<file path="src/rtl/spi_flash_pkg.sv">
// Shared definitions for the SPI flash responder.
// Holds the serial NOR opcodes this target understands and the
// transaction state enumeration used by the responder FSM.
package spi_flash_pkg;

    localparam logic [7:0] OP_READ      = 8'h03;
    localparam logic [7:0] OP_FAST_READ = 8'h0B;
    localparam logic [7:0] OP_RDSR      = 8'h05;
    localparam logic [7:0] OP_RDID      = 8'h9F;

    typedef enum logic [2:0] {
        IDLE,
        CMD,
        ADDR,
        DUMMY,
        ID,
        STAT,
        READ,
        IGNORE
    } state_t;

endpackage

</file>
<file path="src/rtl/spi_target_sync.sv">
// Input conditioning for an oversampling SPI target.
// Passes SCK, CS_n and MOSI through SYNC_STAGES flops and derives
// single-cycle edge strobes from the synchronised levels.
// Ports:
//   clk, reset_n          system clock, async active-low reset
//   spi_sck/cs_n/mosi     raw pad inputs
//   sck_rise, sck_fall    SCK edges, only while CS_n is low
//   cs_fall, cs_rise      chip-select edges
//   mosi                  synchronised MOSI level
module spi_target_sync #(
    parameter int SYNC_STAGES = 2
) (
    input  logic clk,
    input  logic reset_n,
    input  logic spi_sck,
    input  logic spi_cs_n,
    input  logic spi_mosi,
    output logic sck_rise,
    output logic sck_fall,
    output logic cs_fall,
    output logic cs_rise,
    output logic mosi
);

    logic [SYNC_STAGES-1:0] sck_sync_q, sck_sync_d;
    logic [SYNC_STAGES-1:0] cs_sync_q, cs_sync_d;
    logic [SYNC_STAGES-1:0] mosi_sync_q, mosi_sync_d;
    logic sck_prev_q, sck_prev_d;
    logic cs_prev_q, cs_prev_d;
    logic sck_s, cs_n_s;

    always_comb begin
        sck_sync_d  = {sck_sync_q[SYNC_STAGES-2:0], spi_sck};
        cs_sync_d   = {cs_sync_q[SYNC_STAGES-2:0], spi_cs_n};
        mosi_sync_d = {mosi_sync_q[SYNC_STAGES-2:0], spi_mosi};
        sck_prev_d  = sck_sync_q[SYNC_STAGES-1];
        cs_prev_d   = cs_sync_q[SYNC_STAGES-1];
    end

    // CS_n resets high so a select already held low at reset release
    // still produces a clean falling-edge strobe.
    always_ff @(posedge clk or negedge reset_n) begin
        if (!reset_n) begin
            sck_sync_q  <= '0;
            cs_sync_q   <= '1;
            mosi_sync_q <= '0;
            sck_prev_q  <= 1'b0;
            cs_prev_q   <= 1'b1;
        end else begin
            sck_sync_q  <= sck_sync_d;
            cs_sync_q   <= cs_sync_d;
            mosi_sync_q <= mosi_sync_d;
            sck_prev_q  <= sck_prev_d;
            cs_prev_q   <= cs_prev_d;
        end
    end

    assign sck_s  = sck_sync_q[SYNC_STAGES-1];
    assign cs_n_s = cs_sync_q[SYNC_STAGES-1];
    assign mosi   = mosi_sync_q[SYNC_STAGES-1];

    // SCK edges are ignored while deselected so stray clocks on a shared
    // bus cannot advance the bit counter.
    assign sck_rise = sck_s & ~sck_prev_q & ~cs_n_s;
    assign sck_fall = ~sck_s & sck_prev_q & ~cs_n_s;
    assign cs_fall  = ~cs_n_s & cs_prev_q;
    assign cs_rise  = cs_n_s & ~cs_prev_q;

endmodule

</file>
<file path="src/rtl/spi_flash_responder.sv">
// SPI mode-0 target that mimics a serial NOR flash for the bootloader.
// Answers JEDEC ID (0x9F), status (0x05), read (0x03) and fast read (0x0B)
// from a synchronous byte memory port; all other opcodes are ignored.
// Ports:
//   clk_48mhz, reset_n     system clock, async active-low reset
//   spi_sck/cs_n/mosi      SPI inputs, oversampled
//   spi_miso, spi_miso_oe  SPI output data and pad enable
//   status_in              status byte returned by 0x05
//   mem_addr, mem_rd_en    memory read request (one strobe per byte)
//   mem_rd_data            read data, valid the cycle after mem_rd_en
//   cmd_valid, cmd         opcode-complete pulse and last opcode
module spi_flash_responder
    import spi_flash_pkg::*;
#(
    parameter logic [23:0] JEDEC_ID    = 24'hEF4016,
    parameter int          ADDR_W      = 20,
    parameter int          SYNC_STAGES = 2
) (
    input  logic              clk_48mhz,
    input  logic              reset_n,
    input  logic              spi_sck,
    input  logic              spi_cs_n,
    input  logic              spi_mosi,
    output logic              spi_miso,
    output logic              spi_miso_oe,
    input  logic [7:0]        status_in,
    output logic [ADDR_W-1:0] mem_addr,
    output logic              mem_rd_en,
    input  logic [7:0]        mem_rd_data,
    output logic              cmd_valid,
    output logic [7:0]        cmd
);

    // The shift register only needs to hold what is eventually used: the
    // opcode and the low ADDR_W address bits. Higher address bits fall off.
    localparam int SH_W = (ADDR_W > 8) ? ADDR_W - 1 : 7;

    logic sck_rise, sck_fall, cs_fall, cs_rise, mosi_s;

    state_t            state_q, state_d;
    logic [2:0]        bit_cnt_q, bit_cnt_d;
    logic [1:0]        byte_cnt_q, byte_cnt_d;
    logic [SH_W-1:0]   shift_q, shift_d;
    logic [ADDR_W-1:0] ptr_q, ptr_d;
    logic [1:0]        id_idx_q, id_idx_d;
    logic [7:0]        tx_q, tx_d;
    logic              miso_q, miso_d;
    logic              oe_q, oe_d;
    logic              rd_en_q, rd_en_d;
    logic              rd_cap_q, rd_cap_d;
    logic [ADDR_W-1:0] mem_addr_q, mem_addr_d;
    logic              cmd_valid_q, cmd_valid_d;
    logic [7:0]        cmd_q, cmd_d;

    logic              byte_done;
    logic [7:0]        rx_byte;
    logic [ADDR_W-1:0] rx_addr;

    spi_target_sync #(
        .SYNC_STAGES(SYNC_STAGES)
    ) u_sync (
        .clk      (clk_48mhz),
        .reset_n  (reset_n),
        .spi_sck  (spi_sck),
        .spi_cs_n (spi_cs_n),
        .spi_mosi (spi_mosi),
        .sck_rise (sck_rise),
        .sck_fall (sck_fall),
        .cs_fall  (cs_fall),
        .cs_rise  (cs_rise),
        .mosi     (mosi_s)
    );

    assign byte_done = sck_rise && (bit_cnt_q == 3'd7);
    assign rx_byte   = {shift_q[6:0], mosi_s};
    assign rx_addr   = {shift_q[ADDR_W-2:0], mosi_s};

    always_ff @(posedge clk_48mhz or negedge reset_n) begin
        if (!reset_n) state_q <= IDLE;
        else          state_q <= state_d;
    end

    // Transaction sequencing; a deselect always wins.
    always_comb begin
        state_d = state_q;
        if (cs_rise) begin
            state_d = IDLE;
        end else begin
            case (state_q)
                IDLE:  if (cs_fall) state_d = CMD;
                CMD: begin
                    if (byte_done) begin
                        case (rx_byte)
                            OP_RDID:               state_d = ID;
                            OP_RDSR:               state_d = STAT;
                            OP_READ, OP_FAST_READ: state_d = ADDR;
                            default:               state_d = IGNORE;
                        endcase
                    end
                end
                ADDR: begin
                    if (byte_done && byte_cnt_q == 2'd2)
                        state_d = (cmd_q == OP_FAST_READ) ? DUMMY : READ;
                end
                DUMMY: if (byte_done) state_d = READ;
                default: state_d = state_q;
            endcase
        end
    end

    // Datapath and outputs. Each output byte is loaded on the 8th rise of
    // the byte before it, so its MSB is ready for the very next SCK fall.
    // Read data arrives two cycles after that rise, well inside the
    // minimum SCK half-period.
    always_comb begin
        bit_cnt_d   = bit_cnt_q;
        byte_cnt_d  = byte_cnt_q;
        shift_d     = shift_q;
        ptr_d       = ptr_q;
        id_idx_d    = id_idx_q;
        tx_d        = tx_q;
        miso_d      = miso_q;
        oe_d        = oe_q;
        rd_en_d     = 1'b0;
        rd_cap_d    = rd_en_q;
        mem_addr_d  = mem_addr_q;
        cmd_valid_d = 1'b0;
        cmd_d       = cmd_q;

        if (rd_cap_q) tx_d = mem_rd_data;

        if (cs_rise) begin
            bit_cnt_d = 3'd0;
        end else begin
            if (cs_fall) begin
                bit_cnt_d  = 3'd0;
                byte_cnt_d = 2'd0;
            end
            if (sck_rise && state_q != IDLE) begin
                bit_cnt_d = bit_cnt_q + 3'd1;
                shift_d   = {shift_q[SH_W-2:0], mosi_s};
            end
            if (byte_done) begin
                case (state_q)
                    CMD: begin
                        cmd_valid_d = 1'b1;
                        cmd_d       = rx_byte;
                        byte_cnt_d  = 2'd0;
                        if (rx_byte == OP_RDID) begin
                            tx_d     = JEDEC_ID[23:16];
                            id_idx_d = 2'd1;
                        end else if (rx_byte == OP_RDSR) begin
                            tx_d = status_in;
                        end
                    end
                    ADDR: begin
                        byte_cnt_d = byte_cnt_q + 2'd1;
                        if (byte_cnt_q == 2'd2) begin
                            ptr_d = rx_addr;
                            // Plain read has no dummy byte, so the first
                            // fetch must go out on the last address rise.
                            if (cmd_q == OP_READ) begin
                                rd_en_d    = 1'b1;
                                mem_addr_d = rx_addr;
                                ptr_d      = rx_addr + ADDR_W'(1);
                            end
                        end
                    end
                    DUMMY, READ: begin
                        rd_en_d    = 1'b1;
                        mem_addr_d = ptr_q;
                        ptr_d      = ptr_q + ADDR_W'(1);
                    end
                    ID: begin
                        case (id_idx_q)
                            2'd1:    tx_d = JEDEC_ID[15:8];
                            2'd2:    tx_d = JEDEC_ID[7:0];
                            default: tx_d = JEDEC_ID[23:16];
                        endcase
                        id_idx_d = (id_idx_q == 2'd2) ? 2'd0 : id_idx_q + 2'd1;
                    end
                    STAT:    tx_d = status_in;
                    default: ;
                endcase
            end
            if (sck_fall && (state_q == ID || state_q == STAT || state_q == READ)) begin
                miso_d = tx_q[7];
                oe_d   = 1'b1;
                tx_d   = {tx_q[6:0], 1'b0};
            end
        end

        // Only the three answering states may drive the pad.
        if (cs_rise || !(state_q == ID || state_q == STAT || state_q == READ)) begin
            miso_d = 1'b0;
            oe_d   = 1'b0;
        end
    end

    always_ff @(posedge clk_48mhz or negedge reset_n) begin
        if (!reset_n) begin
            bit_cnt_q   <= 3'd0;
            byte_cnt_q  <= 2'd0;
            shift_q     <= '0;
            ptr_q       <= '0;
            id_idx_q    <= 2'd0;
            tx_q        <= 8'd0;
            miso_q      <= 1'b0;
            oe_q        <= 1'b0;
            rd_en_q     <= 1'b0;
            rd_cap_q    <= 1'b0;
            mem_addr_q  <= '0;
            cmd_valid_q <= 1'b0;
            cmd_q       <= 8'd0;
        end else begin
            bit_cnt_q   <= bit_cnt_d;
            byte_cnt_q  <= byte_cnt_d;
            shift_q     <= shift_d;
            ptr_q       <= ptr_d;
            id_idx_q    <= id_idx_d;
            tx_q        <= tx_d;
            miso_q      <= miso_d;
            oe_q        <= oe_d;
            rd_en_q     <= rd_en_d;
            rd_cap_q    <= rd_cap_d;
            mem_addr_q  <= mem_addr_d;
            cmd_valid_q <= cmd_valid_d;
            cmd_q       <= cmd_d;
        end
    end

    assign spi_miso    = miso_q;
    assign spi_miso_oe = oe_q;
    assign mem_rd_en   = rd_en_q;
    assign mem_addr    = mem_addr_q;
    assign cmd_valid   = cmd_valid_q;
    assign cmd         = cmd_q;

endmodule

</file>
<file path="config.mk">
export PLATFORM = ihp-sg13g2
export DESIGN_NAME = spi_flash_responder
export DESIGN_NICKNAME = d
export VERILOG_FILES = /design/src/rtl/spi_flash_pkg.sv /design/src/rtl/spi_target_sync.sv /design/src/rtl/spi_flash_responder.sv
export SDC_FILE = /design/constraint.sdc
export NUM_CORES = 1
export LEC_CHECK = 0
export BUFFER_PORTS_ARGS = -buffer_cell sg13g2_buf_2
export CAP_MARGIN = 20
export CORE_AREA = 20 20 187 190
export DETAILED_ROUTE_END_ITERATION = 6
export DIE_AREA = 0 0 207 210
export GPL_TIMING_DRIVEN = 0
export PLACE_DENSITY = 0.58
export SLEW_MARGIN = 5
export SYNTH_ARGS = -nofsm -noshare
export SYNTH_HDL_FRONTEND = slang
export SYNTH_HIERARCHICAL = 1
export SYNTH_SLANG_ARGS = --single-unit
</file>
<file path="constraint.sdc">
create_clock -name clk_48mhz -period 1.6 [get_ports clk_48mhz]
set_clock_uncertainty 0.1 [all_clocks]
set_input_delay 0.24 -clock clk_48mhz [delete_from_list [all_inputs] [get_ports clk_48mhz]]
set_output_delay 0.24 -clock clk_48mhz [all_outputs]
set_load 0.01 [all_outputs]
</file>
==> results.toml <==
[outcome]
status = "finished with violations"
violations = "max-fanout violations, negative setup slack"

[setup_path]
crit_buf_inv = 6
cpPeakStageDelay_ns = 0.19
path_cells = "inv_4 > and3_1 > nand4_1 > buf_2 > nor2_2 > buf_8 > and4_1 > and2_2 > buf_8 > buf_16 > buf_1 > nor2_2 > a21oi_1"
rr_worst_depth = 13
path_depth = 13
worst-endpoint-required_ns = 1.68
cp-startpoint = "u_sync/sck_prev_q"
r2r_slack_ns = -0.004
r2r-start = "u_sync/sck_prev_q"
worstSetupEndpointType = "register"
start_kind = "register"
r2r-end = "mem_addr[2]"
worstPathMaxFanout = 8
critPathArrivalTime_ns = 1.69
cp_top_family = "simple AND/OR/NAND/NOR gates"
path_class = "register to register"
crit_end = "mem_addr[2]"
cp_slowest_cell = "dfrbpq_2"

[cts]
cts_sinks = 98
htreeDepth = 4
cts_tree = "done"
clock_latency_ns = 0.30
cts_inserted_buffers = 17
clockBufferDepth = 2
root_buffer = "buf_8"
clk_pin_slew_ns = 0.03

[placement]
place_inst = 647
portBuffers = 52
hpwl_um = 15800
globalplace.congestion = 0.489
place_area_mm2 = 0.0104

[final_layout]
stdcell_count = 726
area_delta_synth_final_pct = 26.5
postLayoutCellArea_mm2 = 0.0122
diodes = 0
fin_nets = 735
drive_above_1_share_pct = 22.9
fill_cells = 1652
final_util_pct = 44.0

[floorplan]
core_mm2 = 0.0277
start_util_pct = 34.8
rows = 44
die_area_mm2 = 0.0435
io_pins = 53
tapCellCount = 0
die_height_um = 210
die_w_um = 207

[logic_synthesis]
ys_seq_area_share_pct = 49.8
yosysUniqueCellTypes = 34
ys_top_cells_by_area = "dfrbpq_1 (50%), mux2_1 (9.8%), o21ai_1 (4.4%), a21oi_1 (4.1%), nor2_1 (3.5%)"
syn-cell-area_mm2 = 0.00964
synth_nets = 572
synthTopCellsByCount = "dfrbpq_1 (98), mux2_1 (52), nor2_1 (47), o21ai_1 (47), a21oi_1 (44)"
yosysWarnings = 4
yosysTopAreaCell = "dfrbpq_1"
synth_top_area_share_pct = 49.8
avgSynthCellArea_um2 = 17.5
ys.flop_type = "dfrbpq_1"
ys_ff_latch = 98
syn_inst = 551
synth.most_common_cell = "dfrbpq_1"

[sta]
grt_setup_unrepaired = "true"
period_needed_ns = 1.60
hold_viol = 0
drv_fanout = 1
relSlewSlack_pct = 87.3
worst_pin_slew_ns = 0.317
final-setup-viol-count = 1
final_max_slew_viol_count = 0
finalSetupTns_ns = -0.00408
finalWorstSetupSlack_ns = -0.00408
fmax_mhz = 623
fin_crit_sh_pct = 100

[global_route]
grt_overflow = 0
grt_pass1_vias = 4835
antenna_found_initial = 0
track_usage_pct = 6.58
grt_pass1_wl_um = 32900
grt_max_degree = 17

[routing]
routed_wl_um = 21400
via_count = 4695
drtIter0Drc = 251
first_pass_iters = 5
drc = 0
vias_per_cell = 6.47
wire_per_inst_um = 29.5
antenna_left = 0

[flow_run]
maxCapViolCount = 0

[power_and_ir_drop]
power_mw = 6.23
p_leak_nw = 1050
max-vdd-ir-drop_uv = 9820
p_per_area_mw_per_mm2 = 511

[worst_hold_path]
hp-class = "register to register"
state kept, by name (all words and copies together) (netlist names):
name                cells
shift_q                19
cmd                     8
spi_miso_oe             1
state_q                 3
ptr_q                  20
u_sync/sck_sync_q       2
bit_cnt_q               3
cmd_valid               1
u_sync/sck_prev_q       1
mem_addr               20
rd_cap_q                1
spi_miso                1
tx_q                    8
byte_cnt_q              2
u_sync/cs_sync_q        2
u_sync/cs_prev_q        1
mem_rd_en               1
id_idx_q                2
u_sync/mosi_sync_q      2
what timing repair did:
item / in CTS / in global routing
pin swaps: 17 / 29
setup endpoints to repair: 76 / 73
setup buffers: 29 / 33
resized for setup: 63 / 48
gates cloned: 0 / 0
hold buffers: 3 / 0
hold endpoints to repair: 3 / 0
cell usage in the layout (no fill, tap or decap), types with 2 or more instances in the layout:
cell type,count
nand2_1,32
xnor2_1,16
dfrbpq_1,89
or3_1,3
buf_4,15
nor4_1,2
o21ai_1,47
and3_1,6
a22oi_1,13
nor3_2,2
and2_2,2
a21oi_1,43
a21o_1,15
a221oi_1,15
xor2_1,5
inv_1,31
nor3_1,14
dlygate4sd3_1,3
dfrbpq_2,9
nand3_1,11
nand2b_1,5
buf_16,19
buf_1,74
nand2_2,2
mux2_1,52
buf_2,76
or2_1,4
nand4_1,14
nor2_2,10
nor2_1,40
and4_1,5
and2_1,14
nor4_2,6
buf_8,20
nor2b_1,7
worst min-delay path by stage:
stage          depth (start not counted)  slack, ns                  from                   end
3_5_place_dp                           0       0.08   u_sync/cs_sync_q[0]   u_sync/cs_sync_q[1]
6_report                               0       0.09  u_sync/sck_sync_q[0]  u_sync/sck_sync_q[1]
5_1_grt                                0        0.1  u_sync/sck_sync_q[0]  u_sync/sck_sync_q[1]
4_1_cts                                3       0.09          status_in[7]               tx_q[7]
3_3_place_gp                           0       0.09   u_sync/cs_sync_q[0]   u_sync/cs_sync_q[1]
2_1_floorplan                          0       0.08   u_sync/cs_sync_q[0]   u_sync/cs_sync_q[1]
metal layers:
metal | vias up | global-route usage (%) | wire length [um]
Metal5 | - | 0 | 14
Metal4 | 2 | 0 | 647
Metal3 | 138 | 11.2 | 10200
Metal2 | 2172 | 15.5 | 10600
Metal1 | 2383 | - | -
power breakdown:
| group | internal, mW | switching [mW] | total [mW] |
|---|---|---|---|
| clock | 1.52 | 0.772 | 2.30 |
| sequential | 3.39 | 0.0317 | 3.42 |
| combinational | 0.242 | 0.277 | 0.519 |
| total | 5.15 | 1.08 | 6.23 |
layout make-up:
class	count	area, um2	share of cell area [%]
clock buffers	17	749	6.14
flip-flops and latches	98	4820	39.5
multi-input cells	389	4370	35.8
repair buffers	153	1620	13.3
plain buffers	37	457	3.75
clock inverters	14	76.2	0.625
inverters	18	103	0.848
kinds of logic after synthesis:
group / count (synthesis) / synth area share (%)
buffers and inverters: 64 / 5.87
DFF: 98 / 49.8
AOI/OAI and AO/OA: 134 / 14.3
muxes: 52 / 9.78
xor gates and xnor gates: 21 / 3.16
and+or+nand+nor: 182 / 17.1
stage by stage:
stage | hold WS [ns] | setup WS [ns]
detailed placement | 0.0842 | -0.737
finish | 0.0927 | -0.00408
floorplan | 0.0836 | 0.00151
global route | 0.0954 | -0.0623
global placement | 0.0860 | -0.258
CTS | 0.0855 | -0.0893
No activity file was read; power rests on OpenSTA's default activity.
